[config.mk]
export PLATFORM = asap7
export DESIGN_NAME = disp_update_arbiter_flat
export DESIGN_NICKNAME = d
export VERILOG_FILES = /design/src/rtl/disp_pkg.sv /design/src/rtl/disp_update_arbiter_if.sv /design/src/rtl/disp_update_arbiter_rr_arb2.sv /design/src/rtl/disp_update_arbiter.sv /design/src/flat_wrapper.sv
export SDC_FILE = /design/constraint.sdc
export NUM_CORES = 1
export LEC_CHECK = 0
export ABC_CLOCK_PERIOD_IN_PS = 470
export BUFFER_PORTS_ARGS = -buffer_cell BUFx2_ASAP7_75t_R
export CAP_MARGIN = 30
export CORE_UTILIZATION = 55
export CORNER = TC
export DETAILED_ROUTE_END_ITERATION = 8
export GPL_ROUTABILITY_DRIVEN = 0
export GPL_TIMING_DRIVEN = 1
export PLACE_DENSITY_LB_ADDON = 0.08
export SETUP_SLACK_MARGIN = 15.0
export SLEW_MARGIN = 10
export SYNTH_ARGS = -nofsm -noshare
export SYNTH_HDL_FRONTEND = slang
export SYNTH_SLANG_ARGS = --single-unit
[constraint.sdc]
# times in ps, capacitances in fF
create_clock -name clk -period 470 [get_ports clk]
set_clock_uncertainty 10 [all_clocks]
set_input_delay 23.5 -clock clk [delete_from_list [all_inputs] [get_ports clk]]
set_output_delay 23.5 -clock clk [all_outputs]
set_load 2 [all_outputs]
[src/rtl/disp_pkg.sv]
// Shared definitions for the display update arbiter and the 7-segment display block:
// FSM encoding, digit/mode widths and the round-robin pick helper.
package disp_pkg;

    localparam int DIGIT_W = 4;
    localparam int NDIGIT  = 4;
    localparam int DATA_W  = DIGIT_W * NDIGIT;
    localparam int CNT_W   = 16;

    localparam logic [1:0] MODE_0 = 2'd0;
    localparam logic [1:0] MODE_1 = 2'd1;
    localparam logic [1:0] MODE_2 = 2'd2;
    localparam logic [1:0] MODE_3 = 2'd3;

    localparam logic [DIGIT_W-1:0] DIGIT_BLANK = 4'd15;

    typedef enum logic [2:0] {
        IDLE      = 3'd0,
        ISSUE     = 3'd1,
        WAIT_LOW  = 3'd2,
        WAIT_HIGH = 3'd3,
        GAP       = 3'd4
    } state_t;

    // Two-way round robin: a lone request wins, a tie goes to the index that did not win last.
    function automatic logic rr_pick(input logic [1:0] req, input logic last);
        logic pick;
        if (req == 2'b11) begin
            pick = ~last;
        end else if (req[1]) begin
            pick = 1'b1;
        end else begin
            pick = 1'b0;
        end
        return pick;
    endfunction

endpackage

[src/rtl/disp_update_arbiter_if.sv]
// Requester and display-engine signal bundle; the arbiter takes the slave side,
// the surrounding game logic / engine model take the master side.
interface disp_update_arbiter_if;
    import disp_pkg::*;

    logic              req0;
    logic [DATA_W-1:0] data0;
    logic [1:0]        mode0;
    logic              done0;

    logic              req1;
    logic [DATA_W-1:0] data1;
    logic [1:0]        mode1;
    logic              done1;

    logic              disp_set;
    logic              disp_start;
    logic [DATA_W-1:0] disp_data;
    logic [1:0]        disp_mode;
    logic              disp_ss;

    modport master (
        output req0, data0, mode0,
        output req1, data1, mode1,
        output disp_ss,
        input  done0, done1,
        input  disp_set, disp_start, disp_data, disp_mode
    );

    modport slave (
        input  req0, data0, mode0,
        input  req1, data1, mode1,
        input  disp_ss,
        output done0, done1,
        output disp_set, disp_start, disp_data, disp_mode
    );

endinterface

[src/rtl/disp_update_arbiter_rr_arb2.sv]
// Two-way round-robin grant with a registered last-owner; the owner only
// moves when the parent confirms the grant with load_i.
module rr_arb2
    import disp_pkg::*;
(
    input  logic       clk,
    input  logic       rst,
    input  logic [1:0] req_i,
    input  logic       load_i,
    output logic       gnt_o,
    output logic       any_o,
    output logic       owner_o
);

    logic owner_q;
    logic owner_d;

    // Grant selection and next owner
    always_comb begin
        gnt_o = rr_pick(req_i, owner_q);
        any_o = |req_i;
        if (load_i) begin
            owner_d = gnt_o;
        end else begin
            owner_d = owner_q;
        end
    end

    // Last-owner register; resets to 1 so requester 0 wins the first tie
    always_ff @(posedge clk) begin
        if (rst) begin
            owner_q <= 1'b1;
        end else begin
            owner_q <= owner_d;
        end
    end

    assign owner_o = owner_q;

endmodule

[src/rtl/disp_update_arbiter.sv]
// Shares one SPI 7-segment engine between two requesters: grants round-robin,
// issues set/start, follows the engine's ss line and returns a done pulse.
module disp_update_arbiter
    import disp_pkg::*;
#(
    parameter int START_CYC   = 4,
    parameter int TIMEOUT_CYC = 65535,
    parameter int GAP_CYC     = 16
) (
    input  logic                  clk,
    input  logic                  rst,
    disp_update_arbiter_if.slave  bus,
    output logic                  busy,
    output logic                  owner,
    output logic                  timeout_err
);

    localparam logic [CNT_W-1:0] START_LAST = CNT_W'(START_CYC - 1);
    localparam logic [CNT_W-1:0] TO_LAST    = CNT_W'(TIMEOUT_CYC - 1);
    localparam logic [CNT_W-1:0] GAP_LAST   = (GAP_CYC == 0) ? 16'd0 : CNT_W'(GAP_CYC - 1);

    state_t            state_q, state_d;
    logic [CNT_W-1:0]  cnt_q, cnt_d;
    logic              set_q, set_d;
    logic [DATA_W-1:0] data_q, data_d;
    logic [1:0]        mode_q, mode_d;
    logic              done0_q, done0_d;
    logic              done1_q, done1_d;
    logic              busy_q, busy_d;
    logic              terr_q, terr_d;

    logic              arb_load_s;
    logic              gnt_s;
    logic              any_req_s;
    logic              owner_s;
    logic              gap_end_s;

    rr_arb2 u_arb (
        .clk     (clk),
        .rst     (rst),
        .req_i   ({bus.req1, bus.req0}),
        .load_i  (arb_load_s),
        .gnt_o   (gnt_s),
        .any_o   (any_req_s),
        .owner_o (owner_s)
    );

    // Next-state, counter, latch and registered-output decode
    always_comb begin
        state_d    = state_q;
        cnt_d      = cnt_q;
        set_d      = 1'b0;
        data_d     = data_q;
        mode_d     = mode_q;
        terr_d     = terr_q;
        arb_load_s = 1'b0;

        case (state_q)
            IDLE: begin
                if (any_req_s) begin
                    state_d    = ISSUE;
                    cnt_d      = 16'd0;
                    set_d      = 1'b1;
                    arb_load_s = 1'b1;
                    data_d     = gnt_s ? bus.data1 : bus.data0;
                    mode_d     = gnt_s ? bus.mode1 : bus.mode0;
                end else begin
                    state_d = IDLE;
                end
            end
            ISSUE: begin
                if (cnt_q == START_LAST) begin
                    state_d = WAIT_LOW;
                    cnt_d   = 16'd0;
                end else begin
                    cnt_d = cnt_q + 16'd1;
                    set_d = 1'b1;
                end
            end
            WAIT_LOW: begin
                if (!bus.disp_ss) begin
                    state_d = WAIT_HIGH;
                    cnt_d   = 16'd0;
                end else if (cnt_q == TO_LAST) begin
                    state_d = GAP;
                    cnt_d   = 16'd0;
                    terr_d  = 1'b1;
                end else begin
                    cnt_d = cnt_q + 16'd1;
                end
            end
            WAIT_HIGH: begin
                if (bus.disp_ss) begin
                    state_d = GAP;
                    cnt_d   = 16'd0;
                end else if (cnt_q == TO_LAST) begin
                    state_d = GAP;
                    cnt_d   = 16'd0;
                    terr_d  = 1'b1;
                end else begin
                    cnt_d = cnt_q + 16'd1;
                end
            end
            GAP: begin
                if (cnt_q >= GAP_LAST) begin
                    state_d = IDLE;
                    cnt_d   = 16'd0;
                end else begin
                    cnt_d = cnt_q + 16'd1;
                end
            end
            default: begin
                state_d = IDLE;
                cnt_d   = 16'd0;
            end
        endcase

        // done is registered, so it is raised when the next cycle is the final GAP cycle
        gap_end_s = (state_d == GAP) && (cnt_d >= GAP_LAST);
        done0_d   = gap_end_s && !owner_s;
        done1_d   = gap_end_s && owner_s;
        busy_d    = (state_d != IDLE);
    end

    // State and output registers; reset abandons any transfer without a done pulse
    always_ff @(posedge clk) begin
        if (rst) begin
            state_q <= IDLE;
            cnt_q   <= 16'd0;
            set_q   <= 1'b0;
            data_q  <= {DATA_W{1'b0}};
            mode_q  <= 2'b00;
            done0_q <= 1'b0;
            done1_q <= 1'b0;
            busy_q  <= 1'b0;
            terr_q  <= 1'b0;
        end else begin
            state_q <= state_d;
            cnt_q   <= cnt_d;
            set_q   <= set_d;
            data_q  <= data_d;
            mode_q  <= mode_d;
            done0_q <= done0_d;
            done1_q <= done1_d;
            busy_q  <= busy_d;
            terr_q  <= terr_d;
        end
    end

    assign bus.disp_set   = set_q;
    assign bus.disp_start = set_q;
    assign bus.disp_data  = data_q;
    assign bus.disp_mode  = mode_q;
    assign bus.done0      = done0_q;
    assign bus.done1      = done1_q;
    assign busy           = busy_q;
    assign owner          = owner_s;
    assign timeout_err    = terr_q;

endmodule

[src/flat_wrapper.sv]
// flat-port wrapper written by rule: the top's interface ports become plain ports
module disp_update_arbiter_flat import disp_pkg::*;
#(
    parameter int START_CYC   = 4,
    parameter int TIMEOUT_CYC = 65535,
    parameter int GAP_CYC     = 16
)
  (clk, rst, busy, owner, timeout_err, bus_req0, bus_data0, bus_mode0, bus_req1, bus_data1, bus_mode1, bus_disp_ss, bus_done0, bus_done1, bus_disp_set, bus_disp_start, bus_disp_data, bus_disp_mode);
  disp_update_arbiter_if bus_i ();
  input  logic clk;
  input  logic rst;
  output logic busy;
  output logic owner;
  output logic timeout_err;
  input wire logic [$bits(bus_i.req0)-1:0] bus_req0;
  input wire logic [$bits(bus_i.data0)-1:0] bus_data0;
  input wire logic [$bits(bus_i.mode0)-1:0] bus_mode0;
  input wire logic [$bits(bus_i.req1)-1:0] bus_req1;
  input wire logic [$bits(bus_i.data1)-1:0] bus_data1;
  input wire logic [$bits(bus_i.mode1)-1:0] bus_mode1;
  input wire logic [$bits(bus_i.disp_ss)-1:0] bus_disp_ss;
  output wire logic [$bits(bus_i.done0)-1:0] bus_done0;
  output wire logic [$bits(bus_i.done1)-1:0] bus_done1;
  output wire logic [$bits(bus_i.disp_set)-1:0] bus_disp_set;
  output wire logic [$bits(bus_i.disp_start)-1:0] bus_disp_start;
  output wire logic [$bits(bus_i.disp_data)-1:0] bus_disp_data;
  output wire logic [$bits(bus_i.disp_mode)-1:0] bus_disp_mode;
  assign bus_i.req0 = bus_req0;
  assign bus_i.data0 = bus_data0;
  assign bus_i.mode0 = bus_mode0;
  assign bus_i.req1 = bus_req1;
  assign bus_i.data1 = bus_data1;
  assign bus_i.mode1 = bus_mode1;
  assign bus_i.disp_ss = bus_disp_ss;
  assign bus_done0 = bus_i.done0;
  assign bus_done1 = bus_i.done1;
  assign bus_disp_set = bus_i.disp_set;
  assign bus_disp_start = bus_i.disp_start;
  assign bus_disp_data = bus_i.disp_data;
  assign bus_disp_mode = bus_i.disp_mode;
  disp_update_arbiter #(.START_CYC(START_CYC), .TIMEOUT_CYC(TIMEOUT_CYC), .GAP_CYC(GAP_CYC)) u_core (.clk(clk), .rst(rst), .bus(bus_i), .busy(busy), .owner(owner), .timeout_err(timeout_err));
endmodule
Word-level counts from Yosys, hierarchy flattened
Cells that the tools add are included.

storage, ports and cells
  logic and storage cells = 60
  flip-flop bits (word level) = 43
  input bits = 41
  output and inout bits = 25

operators by class
  $lt $le $gt $ge = 2
  mux-type cells = 26
  $add $sub $neg = 1
  bitwise operators = 1
  reduce and logical (&&, ||, !) cells = 10
  eq/ne operators = 10

operators by type and width
  cell                   count
  $mux 16                7
  $pmux 16 s5            1
  $ge 16x4->1 const B    2
  $add 16x1->16 const B  1
  $eq 16x16->1 const B   1
  $eq 16x2->1 const B    1
  $mux 3                 5
  $pmux 3 s5             1
  $mux 1                 9
  $eq 3x2->1 const B     2
  $eq 3x3->1 const B     2
  $ne 2x2->1 const B     2
  $pmux 1 s2             2
  $eq 3x1->1 const B     1
  $logic_and 1x1->1      3
  $logic_not 3->1        1
  $reduce_and 3->1       1
  $reduce_bool 3->1      1
  $eq 2x2->1 const B     1
  $mux 2                 1
  $reduce_and 2->1       1
  $reduce_bool 2->1      1
  $reduce_or 2->1        1
  $logic_not 1->1        1
  $not 1->1              1

Longest topological paths before layout
Gate-level depths: netlist of the first run.

  depth in word-level cells = 7
  depth in mapped cells = 10
  mapped depth without buffers = 7

Hierarchy
A second synthesis of the first run with hierarchy kept.

second synthesis, totals
  cell total of the unflattened synthesis = 323
  area total of the unflattened synthesis = 39.031 µm²

by module, submodules not included
  module               seq. area each (µm²)  cells an instance  area an instance (µm²)  times used
  disp_update_arbiter  12.247                315                38.185                  1
  rr_arb2              0.292                 8                  0.846                   1

Worst setup path before layout of the first run
No wires, ideal clock.

  path kind = flip-flop to flip-flop
  start point = register u_core.cnt_q[0]
  end point = register u_core.done0_q (netlist: u_core.bus.done0)
  arrival = 376.3 ps
  setup slack = 77.5 ps
  buffers on the path = 1
  data required time = 453.8 ps
  cell stages (with the launch flop) = 9
  cell sequence = DFFHQNx1 > OR4x1 > BUFx3 > OR5x1 > OR3x1 > AO222x2 > AO21x1 > OR5x1 > OA31x2

between the ends
  longest elaborated chain between the ends = 7
  elaborated cells on any way between the ends = 21
  classes of those cells = add/sub: 1; order compare: 2; eq/ne: 3; mux: 13; reduce/logical: 2

ends and longest elaborated chain
  item                                                  RTL line                                              source
  start, declared                                       disp_update_arbiter.sv:23                             logic [CNT_W-1:0] cnt_q, cnt_d;
  start signal, assigned                                disp_update_arbiter.sv:139                            cnt_q <= cnt_d;
  $add 16x1->16 / $eq 16x16->1 (equally long branches)  --
  $mux 16 / $mux 3 (equally long branches)              disp_update_arbiter.sv:84, disp_update_arbiter.sv:96
  $mux 16 (tied with other cells)                       disp_update_arbiter.sv:93                             if (bus.disp_ss) begin
  $pmux 16 s5 / $pmux 3 s5 (equally long branches)      disp_update_arbiter.sv:58                             case (state_q)
  $ge 16x4->1 / $eq 3x3->1 (equally long branches)      disp_update_arbiter.sv:119                            gap_end_s = (state_d == GAP) && (cnt_d >= GAP_LAST);
  $logic_and 1x1->1 *                                   disp_update_arbiter.sv:119
  $logic_and 1x1->1 *                                   disp_update_arbiter.sv:120                            done0_d = gap_end_s && !owner_s;
  end signal, assigned                                  disp_update_arbiter.sv:143                            done0_q <= done0_d;
  end, declared                                         disp_update_arbiter.sv:27                             logic done0_q, done0_d;

Every way passes the cells marked *; elsewhere a longest branch is shown, timed or not.
A chain may end at the register's enable or synchronous reset.

Final worst setup path of the first run
  start point = register u_core.cnt_q[2]
  end point = register u_core.done0_q (netlist: u_core.bus.done0)

The elaborated chain is that of the path after synthesis.

==> flow_summary.toml, run 1 <==
[status]
status = "completed"

[worst_setup_path]
critPathCaptureType = "register"
critPathSlowestCell = "DFFHQNx1"
worstPathMaxFanout = 11
r2r.worst_path.cells = 7
ff2ff_setup_slack_ps = 42
path_cells = "OR4x1 -> AND4x1 -> AND4x1 -> OR3x1 -> AO32x1 -> AND4x1 -> OA31x2"
endpoint = "u_core.bus.done0"
r2r_start = "u_core.cnt_q[2]"
arrival_ps = 465
cp_data_required_time_ps = 506
path_class = "register to register"
startpoint_type = "register"
critPathMostFrequentCell = "AND4x1"
max_stage_delay_ps = 75
reg2reg_to = "u_core.bus.done0"
setup.worst_path.start = "u_core.cnt_q[2]"

[timing]
max_freq_mhz = 2330
fin_setup_tns_ps = 0
whs_ps = 11.3
finalSetupViolCount = 0
rsz0062_at_grt = "no"
max_slew.worst_pin.slew_ps = 208
fin_crit_ps = 428
relSlewSlack_pct = 35.0
finalHoldViolations = 0
report.final.slew_viol_count = 0
fin_crit_sh_pct = 91.1

[logic_synthesis]
yosys_warnings = 1
synth_seq_cells = 43
yosysUniqueCellTypes = 30
ys_top_cells_by_count = "DFFHQNx1 (43), INVx1 (42), AND2x2 (32)"
async_reset_ff_share_pct = 0
synth_top_area_share_pct = 32.7
synth_nets = 368
netlist_area_sq_um = 38.4
syn_inst = 327
synthTopCellsByArea = "DFFHQNx1 (33%), AND2x2 (7.3%), AO21x1 (6.4%), NAND2x1 (6.2%), OA211x2 (5.8%)"
seq_area_frac_synth_pct = 32.7
avgSynthCellArea_sq_um = 0.117
postSynth.topFlopCell = "DFFHQNx1"
yosysMostFrequentCell = "DFFHQNx1"
yosysTopAreaCell = "DFFHQNx1"

[finish]
n_antenna_cell = 0
stdcell_area_sq_um = 46.4
drive_gt1_share_pct = 44.4
area_delta_synth_final_pct = 20.8
num-fill-cells = 394
nets = 443

[global_route]
grt_start_max_net_pins = 39
grt_pass1_vias = 3051
grt_overflow_total = 0
grt_pass1_wl_um = 1330
grt_usage_pct = 9.42

[floorplan]
start_util_pct = 57.0
die_y_um = 10.4
die_w_um = 10.4
die-area_sq_um = 107
io_pins = 66
core.rowCount = 30
core_area_sq_um = 67.4

[flow_run]
drv_cap = 0

[place]
io_buffer_count = 65
hpwl_um = 582
dpl_cell_area_sq_um = 43.3

[clock_network]
cts_setup_buffers = 0
cts-root-buf = "BUFx2"
clockBufferDepth = 2
numCtsBuffers = 5
cts_tree = "built"
h-tree-depth = 2
clk_pin_slew_ps = 45
clock_latency_ps = 59
numClockSinks = 43

[detailed_routing]
viasPerCell = 6.64
drtIter0Drc = 113
wl_per_cell_um = 1.71
drtPass1Iterations = 4
vias = 3074
drc = 0
ant_nets = 0
drt_wl_total_um = 792

[min_path]
hold_class = "input port to register"
worstHoldStart = "rst"

[power_and_ir_drop]
ir_worst_vdd_uv = 1720
leakage_nw = 43.1
power-per-cell-area_nw_per_um2 = 5900
## per-stage QoR
stage          util [%]  setup WS [ps]  instances  power (W)
6_report           68.8           41.7        463   0.000274
5_1_grt            68.8           29.3        463   0.000282
4_1_cts            68.8           47.6        463   0.000275
3_5_place_dp       64.3           54.9        432   0.000181
3_3_place_gp       64.3           63.9        432   0.000181
2_1_floorplan         -           77.5        327   0.000167
## state kept, by name, summed over array words and instances, names as in the netlist
| register | flops |
|---|---|
| u_core.state_q | 3 |
| u_core.timeout_err | 1 |
| u_core.cnt_q | 16 |
| u_core.bus.done1 | 1 |
| u_core.u_arb.owner_o | 1 |
| u_core.bus.disp_set | 1 |
| u_core.busy | 1 |
| u_core.bus.disp_data | 16 |
| u_core.bus.done0 | 1 |
| u_core.bus.disp_mode | 2 |
## metal layers
metal | GRT usage (%) | routed length (um) | vias to the layer above
M7 | 0 | 0 | -
M6 | 0 | 0 | 0
M5 | 3.71 | 40 | 0
M4 | 3.61 | 75 | 49
M3 | 18.7 | 387 | 195
M2 | 19.9 | 288 | 1564
M1 | - | - | 1266
## report_power, final
part	internal (W)	leakage, nW	switching [W]
Clock	0.0000544	1.93	0.0000398
Combinational	0.0000304	31.6	0.0000282
Sequential	0.000116	9.60	0.00000504
Total	0.000201	43.1	0.0000730
## critical path: cells and delay by family (launching register included)
family	cells	cell delay, ps
AND/OR/NAND/NOR	5	254
flip-flops	1	75
AO/OA/AOI/OAI	2	75
## worst min path at each step
| stage | endpoint | cells after the start | slack [ps] |
|---|---|---|---|
| after floorplan | u_core.state_q[0] | 2 | 30 |
| after global placement | u_core.cnt_q[9] | 2 | 52 |
| after detailed placement | u_core.cnt_q[9] | 2 | 52 |
| after CTS | u_core.cnt_q[7] | 4 | 9 |
| after global routing | u_core.bus.disp_data[2] | 4 | 9 |
| final | u_core.cnt_q[7] | 4 | 11 |
## logic make-up (layout without fill, tap and decap cells)
group	Yosys count	after routing	synth area share, %
adders and majority gates	1	1	0.342
xor gates and xnor gates	6	6	2.51
DFF	43	43	32.7
AOI/OAI and AO/OA	83	83	23.9
and+or+nand+nor	130	130	31.3
buffers and inverters	64	140	9.27
## final cells by class
type	instances	area [sq um]	share of cell area, %
Clock buffer	7	1.24	2.67
Clock inverter	1	0.117	0.252
Inverter	42	1.84	3.96
Multi-Input combinational cell	220	22.3	48.1
Sequential cell	43	12.5	27.0
Tap cell	60	1.75	3.77
Timing Repair Buffer	90	6.59	14.2
## timing repair
item                                    4_1_cts  5_1_grt
hold buffers                                 23        0
endpoints found under the setup margin        0        0
gates resized for setup                       0        0
endpoints found under the hold margin        25        0
## cell usage in the layout, fill, tap and decap left out
cell and instances:
BUFx2 93, DFFHQNx1 43, INVx1 42, AND2x2 32, AO21x1 28, NAND2x1 27, OA211x2 19, NOR2x1 15
OR4x1 13, AND4x1 11, OA21x2 11, OR3x1 10, AND3x1 9, OAI21x1 8, OR2x2 7, XNOR2x2 5
AOI21x1 5, OR5x1 3, AO32x1 3, OA22x2 2, AOI22x1 2, NOR3x1 2, OA31x2 2, BUFx24 2
BUFx3 2, AO221x1 1, MAJx2 1, AOI211x1 1, NAND3x1 1, XOR2x2 1, AO222x2 1, INVx6 1
Note: power is estimated with default switching activity, not from simulation.
==> run 2: changes to the inputs <==
--- a/config.mk
+++ b/config.mk
@@ -14,8 +14,9 @@
 export GPL_ROUTABILITY_DRIVEN = 0
 export GPL_TIMING_DRIVEN = 1
 export PLACE_DENSITY_LB_ADDON = 0.08
+export RECOVER_POWER = 50
 export SETUP_SLACK_MARGIN = 15.0
-export SLEW_MARGIN = 10
+export SLEW_MARGIN = 5
 export SYNTH_ARGS = -nofsm -noshare
 export SYNTH_HDL_FRONTEND = slang
 export SYNTH_SLANG_ARGS = --single-unit
==> constraint.sdc (replaced) <==
# times in ps, capacitances in fF
create_clock -name clk -period 470 [get_ports clk]
set_clock_uncertainty 10 [all_clocks]
set_input_delay 23.5 -clock clk [delete_from_list [all_inputs] [get_ports clk]]
set_output_delay 23.5 -clock clk [all_outputs]
set_load 0.5 [all_outputs]
==> run 2 against run 1 <==
Compared with the run above:
- maximum frequency is 0.66% higher
- non-clock buffer count is the same
- register-to-register slack better by 3 ps
- cell count unchanged
- largest power group unchanged
==> flow_summary.toml, run 2 (synthesis results as in run 1) <==
[status]
status = "completed"

[place]
hpwl_um = 582
placedCellCount = 432
dpl_cell_area_sq_um = 43.3
io_buffer_count = 65

[floorplan]
die_w_um = 10.4
core_area_sq_um = 67.4
core.rowCount = 30
io_pins = 66
start_util_pct = 57.0
die_y_um = 10.4
die-area_sq_um = 107

[clock_network]
ctsResizeCount = 0
cts_tree = "built"
clock_latency_ps = 59
h-tree-depth = 2
clockBufferDepth = 2
cts-root-buf = "BUFx2"
numClockSinks = 43
clk_pin_slew_ps = 45
numCtsBuffers = 5

[detailed_routing]
drc = 0
drtPass1Iterations = 4
drt_wl_total_um = 790
m2_length_um = 284
ant_nets = 0
wl_m3_um = 386
viasPerCell = 6.62
drtIter0Drc = 118
vias = 3063
wl_per_cell_um = 1.71
wl_m4_um = 78

[worst_setup_path]
path_cells = "OR4x1 -> AND4x1 -> AND4x1 -> OR3x1 -> AO32x1 -> AND4x1 -> OA31x2"
startpoint_type = "register"
max_stage_delay_ps = 76
ff2ff_setup_slack_ps = 45
critPathSlowestCell = "DFFHQNx1"
crit_buf_inv = 0
reg2reg_to = "u_core.bus.done1"
arrival_ps = 462
cpLargestDelayFamily = "simple AND/OR/NAND/NOR gates"
critPathCaptureType = "register"
cp_data_required_time_ps = 507
worstPathMaxFanout = 11
critPathMostFrequentCell = "AND4x1"
r2r.worst_path.cells = 7
path_class = "register to register"
r2r_start = "u_core.cnt_q[1]"

[global_route]
grt_start_max_net_pins = 39
grt_overflow_total = 0
grt_pass1_vias = 3051
grt_usage_pct = 9.42
grt_pass1_wl_um = 1330

[timing]
rsz0062_at_grt = "no"
finalHoldViolations = 0
finalSetupViolCount = 0
fin_setup_tns_ps = 0
fin_crit_ps = 425
fin_crit_sh_pct = 90.5
max_slew.worst_pin.slew_ps = 209
max_freq_mhz = 2350
whs_ps = 11.5
report.final.slew_viol_count = 0
relSlewSlack_pct = 34.8

[min_path]
hold_class = "input port to register"
whs_endpoint = "u_core.cnt_q[7]"
whs_path_depth = 4
worstHoldStart = "rst"

[power_and_ir_drop]
power-per-cell-area_nw_per_um2 = 5830
ir_worst_vdd_uv = 1710
leakage_nw = 43.0

[finish]
final_common_cell = "BUFx2"
nets = 443
num-fill-cells = 395
area.sequential_sq_um = 12.5
stdcell_area_sq_um = 46.3
area_delta_synth_final_pct = 20.7
final_cells = 463
layout_common_cells = "BUFx2 (95), DFFHQNx1 (43), INVx1 (42)"
n_antenna_cell = 0
multiInputGateArea_sq_um = 22.3
drive_gt1_share_pct = 44.4

[flow_run]
drv_cap = 0
## run 2: cell types whose count changed in the layout (fill, tap and decap cells not counted)
cell / delta
BUFx3: -2
BUFx2: +2
## run 2: worst max-delay path by stage
stage	from	endpoint	depth (start not counted)
after detailed placement	u_core.cnt_q[2]	u_core.bus.done0	7
after floorplan	u_core.cnt_q[0]	u_core.bus.done0	8
after CTS	u_core.cnt_q[2]	u_core.bus.done0	7
final	u_core.cnt_q[1]	u_core.bus.done1	7
after global routing	u_core.cnt_q[2]	u_core.bus.done1	7
after global placement	u_core.cnt_q[1]	u_core.bus.done1	7
## run 2: per-stage QoR
| stage | power, W | setup WS [ps] | utilization, % |
|---|---|---|---|
| 6_report | 0.000270 | 44.5 | 68.8 |
| 5_1_grt | 0.000278 | 29.3 | 68.8 |
| 4_1_cts | 0.000271 | 47.6 | 68.8 |
| 3_5_place_dp | 0.000178 | 54.9 | 64.3 |
| 3_3_place_gp | 0.000177 | 63.9 | 64.3 |
| 2_1_floorplan | 0.000163 | 77.5 | - |
## run 2: where the power goes
group	leakage, nW	switching (W)	internal (W)
combinational	31.5	0.0000246	0.0000304
sequential	9.60	0.00000504	0.000116
clock	1.93	0.0000398	0.0000544
## run 2: area by class of cell
type / count / area share (%)
inverter: 42 / 3.96
clock buffer: 7 / 2.67
clock inverter: 1 / 0.252
sequential: 43 / 27.1
tap: 60 / 3.78
timing repair buffer: 90 / 14.2
multi-input combinational: 220 / 48.1
## run 2: what timing repair did
item                                    in CTS  in global routing
endpoints found under the hold margin       25                  0
endpoints found under the setup margin       0                  0
setup buffers                                0                  0
hold buffers                                23                  0
## run 2: worst register-to-register path, stage by stage (launching register included)
cell	delay (ps)
DFFHQNx1	76
OR4x1	55
AND4x1	45
AND4x1	53
OR3x1	60
AO32x1	41
AND4x1	39
OA31x2	34
## run 2: layer usage
| metal | up-vias | share of wire [%] | global-route usage (%) |
|---|---|---|---|
| M7 | - | 0 | 0 |
| M6 | 0 | 0 | 0 |
| M5 | 0 | 5.1 | 3.71 |
| M4 | 49 | 9.9 | 3.61 |
| M3 | 193 | 49 | 18.7 |
| M2 | 1555 | 36 | 19.9 |
| M1 | 1266 | - | - |
==> run 3: changes to the inputs <==
--- a/config.mk
+++ b/config.mk
@@ -8,7 +8,8 @@
 export ABC_CLOCK_PERIOD_IN_PS = 470
 export BUFFER_PORTS_ARGS = -buffer_cell BUFx2_ASAP7_75t_R
 export CAP_MARGIN = 30
-export CORE_UTILIZATION = 55
+export CORE_ASPECT_RATIO = 1.4
+export CORE_UTILIZATION = 45
 export CORNER = TC
 export DETAILED_ROUTE_END_ITERATION = 8
 export GPL_ROUTABILITY_DRIVEN = 0
==> run 3 against run 2 <==
Compared with the run above:
- cell area is 3.3% lower
- die area is 18% higher
- worst setup slack better by 18 ps
- cell count is 0.22% lower
- maximum frequency is 4.5% higher
- critical path depth stayed put
- combinational power is 5.1% lower
- critical path type unchanged
- largest cell class unchanged
==> flow_summary.toml, run 3 (synthesis results as in run 1) <==
[place]
io_buffer_count = 65
hpwl_um = 617
dpl_cell_area_sq_um = 44.1

[timing]
fin_setup_tns_ps = 0
report.final.slew_viol_count = 0
max_slew.worst_pin.slew_ps = 211
fin_crit_sh_pct = 86.6
rsz0062_at_grt = "no"
fin_crit_ps = 407
relSlewSlack_pct = 34.2
finalSetupViolCount = 0
max_freq_mhz = 2460
finalHoldViolations = 0

[worst_setup_path]
cpLargestDelayFamily = "simple AND/OR/NAND/NOR gates"
path_cells = "OR4x1 -> OR5x1 -> OR3x1 -> AO222x2 -> AO21x1 -> OR5x1 -> OA31x2"
max_stage_delay_ps = 79
r2r.worst_path.cells = 7
worstPathMaxFanout = 8
crit_buf_inv = 0
setup.worst_path.start = "u_core.cnt_q[4]"
critPathMostFrequentCell = "OR5x1"
r2r_start = "u_core.cnt_q[4]"
cp_data_required_time_ps = 516
critPathSlowestCell = "DFFHQNx1"
startpoint_type = "register"
path_depth = 7
path_class = "register to register"
critPathCaptureType = "register"
arrival_ps = 453

[floorplan]
die-area_sq_um = 127
die_y_um = 12.9
die_w_um = 9.81
io_pins = 66
core.rowCount = 40
core_area_sq_um = 84.0
start_util_pct = 45.7

[power_and_ir_drop]
clock_power_share_pct = 24.6
ir_worst_vdd_uv = 1550
p_int_w = 0.000167
pwr-share-comb_pct = 22.7
leakage_nw = 40.6
power-per-cell-area_nw_per_um2 = 5150
p_sw_w = 0.0000635
p_sw_share_pct = 27.6
pwr-share-seq_pct = 52.7

[detailed_routing]
drtPass1Iterations = 4
wl_per_cell_um = 1.72
drt_wl_total_um = 795
drc = 0
vias = 2945
viasPerCell = 6.37
ant_nets = 0
drtIter0Drc = 62

[clock_network]
numCtsBuffers = 5
clockBufferDepth = 2
clk_pin_slew_ps = 25
cts_tree = "built"
clock_latency_ps = 57
h-tree-depth = 2
numClockSinks = 43
cts-root-buf = "BUFx4"

[global_route]
grt_overflow_total = 0
grt_pass1_vias = 2900
grt_pass1_wl_um = 1270
grt_usage_pct = 7.79
grt_start_max_net_pins = 35

[min_path]
worstHoldStart = "bus_data0[3]"
hold_class = "input port to register"
whs_path_depth = 3

[finish]
num-fill-cells = 488
stdcell_area_sq_um = 44.8
n_antenna_cell = 0
final_common_cell = "BUFx2"
area_delta_synth_final_pct = 16.7
layout_common_cells = "BUFx2 (69), DFFHQNx1 (43), INVx1 (42)"
nets = 423
drive_gt1_share_pct = 41.4

[status]
status = "completed"

[flow_run]
drv_cap = 0
==> run 3: cell count changes in the layout (fill, tap and decap cells not counted), sizes merged <==
| cell | delta |
|---|---|
| BUF | -21 |
==> run 3: power by group through the flow <==
stage | sequential (W) | clock (W) | combinational, W
2_1_floorplan | 0.000125 | 0 | 0.0000379
3_3_place_gp | 0.000126 | 0 | 0.0000525
3_5_place_dp | 0.000126 | 0 | 0.0000527
4_1_cts | 0.000121 | 0.0000581 | 0.0000532
5_1_grt | 0.000122 | 0.0000607 | 0.0000554
6_report | 0.000121 | 0.0000568 | 0.0000522
==> run 3: path summary, 6_finish.rpt <==
kind	to	slack, ps
setup / recovery	u_core.bus.done0	63
hold / removal	u_core.bus.disp_data[3]	4
setup reg to reg	u_core.bus.done0	63
hold reg to reg	u_core.bus.disp_set	62
==> run 3: worst register-to-register path: stages, from the launching register on <==
cell      delay, ps
DFFHQNx1         79
OR4x1            59
OR5x1            64
OR3x1            44
AO222x2          45
AO21x1           21
OR5x1            56
OA31x2           28
==> run 3: timing repair <==
item,CTS,global route
gates resized for setup,0,0
endpoints found under the hold margin,7,0
hold buffers,2,0
setup buffers,0,0
==> run 3: per-stage QoR <==
stage | total power [W] | worst slack, ps | hold WS (ps) | cells | util, %
floorplan | 0.000163 | 77.5 | 30.2 | 327 | -
global placement | 0.000178 | 71.2 | 52.3 | 453 | 52.5
detailed placement | 0.000179 | 67.5 | 52.5 | 453 | 52.5
CTS | 0.000233 | 65.5 | 2.55 | 462 | 53.4
global route | 0.000238 | 56.5 | 1.99 | 462 | 53.3
finish | 0.000230 | 62.8 | 3.95 | 462 | 53.3
==> run 3: layout make-up <==
type | count | area, sq um | share of cell area [%]
clock buffers | 6 | 0.583 | 1.30
clock inverters | 1 | 0.0729 | 0.163
inverters | 42 | 1.84 | 4.10
multi-input cells | 220 | 22.3 | 49.8
flip-flops and latches | 43 | 12.5 | 28.0
well taps | 80 | 2.33 | 5.21
repair buffers | 70 | 5.13 | 11.5
==> run 3: per-layer routing <==
layer / track usage [%] / wire [um] / up-vias
M1: - / - / 1225
M2: 13.9 / 279 / 1512
M3: 17.2 / 402 / 173
M4: 3.87 / 78 / 35
M5: 2.94 / 33 / 0
M6: 0 / 0 / 0
M7: 0 / 0 / -
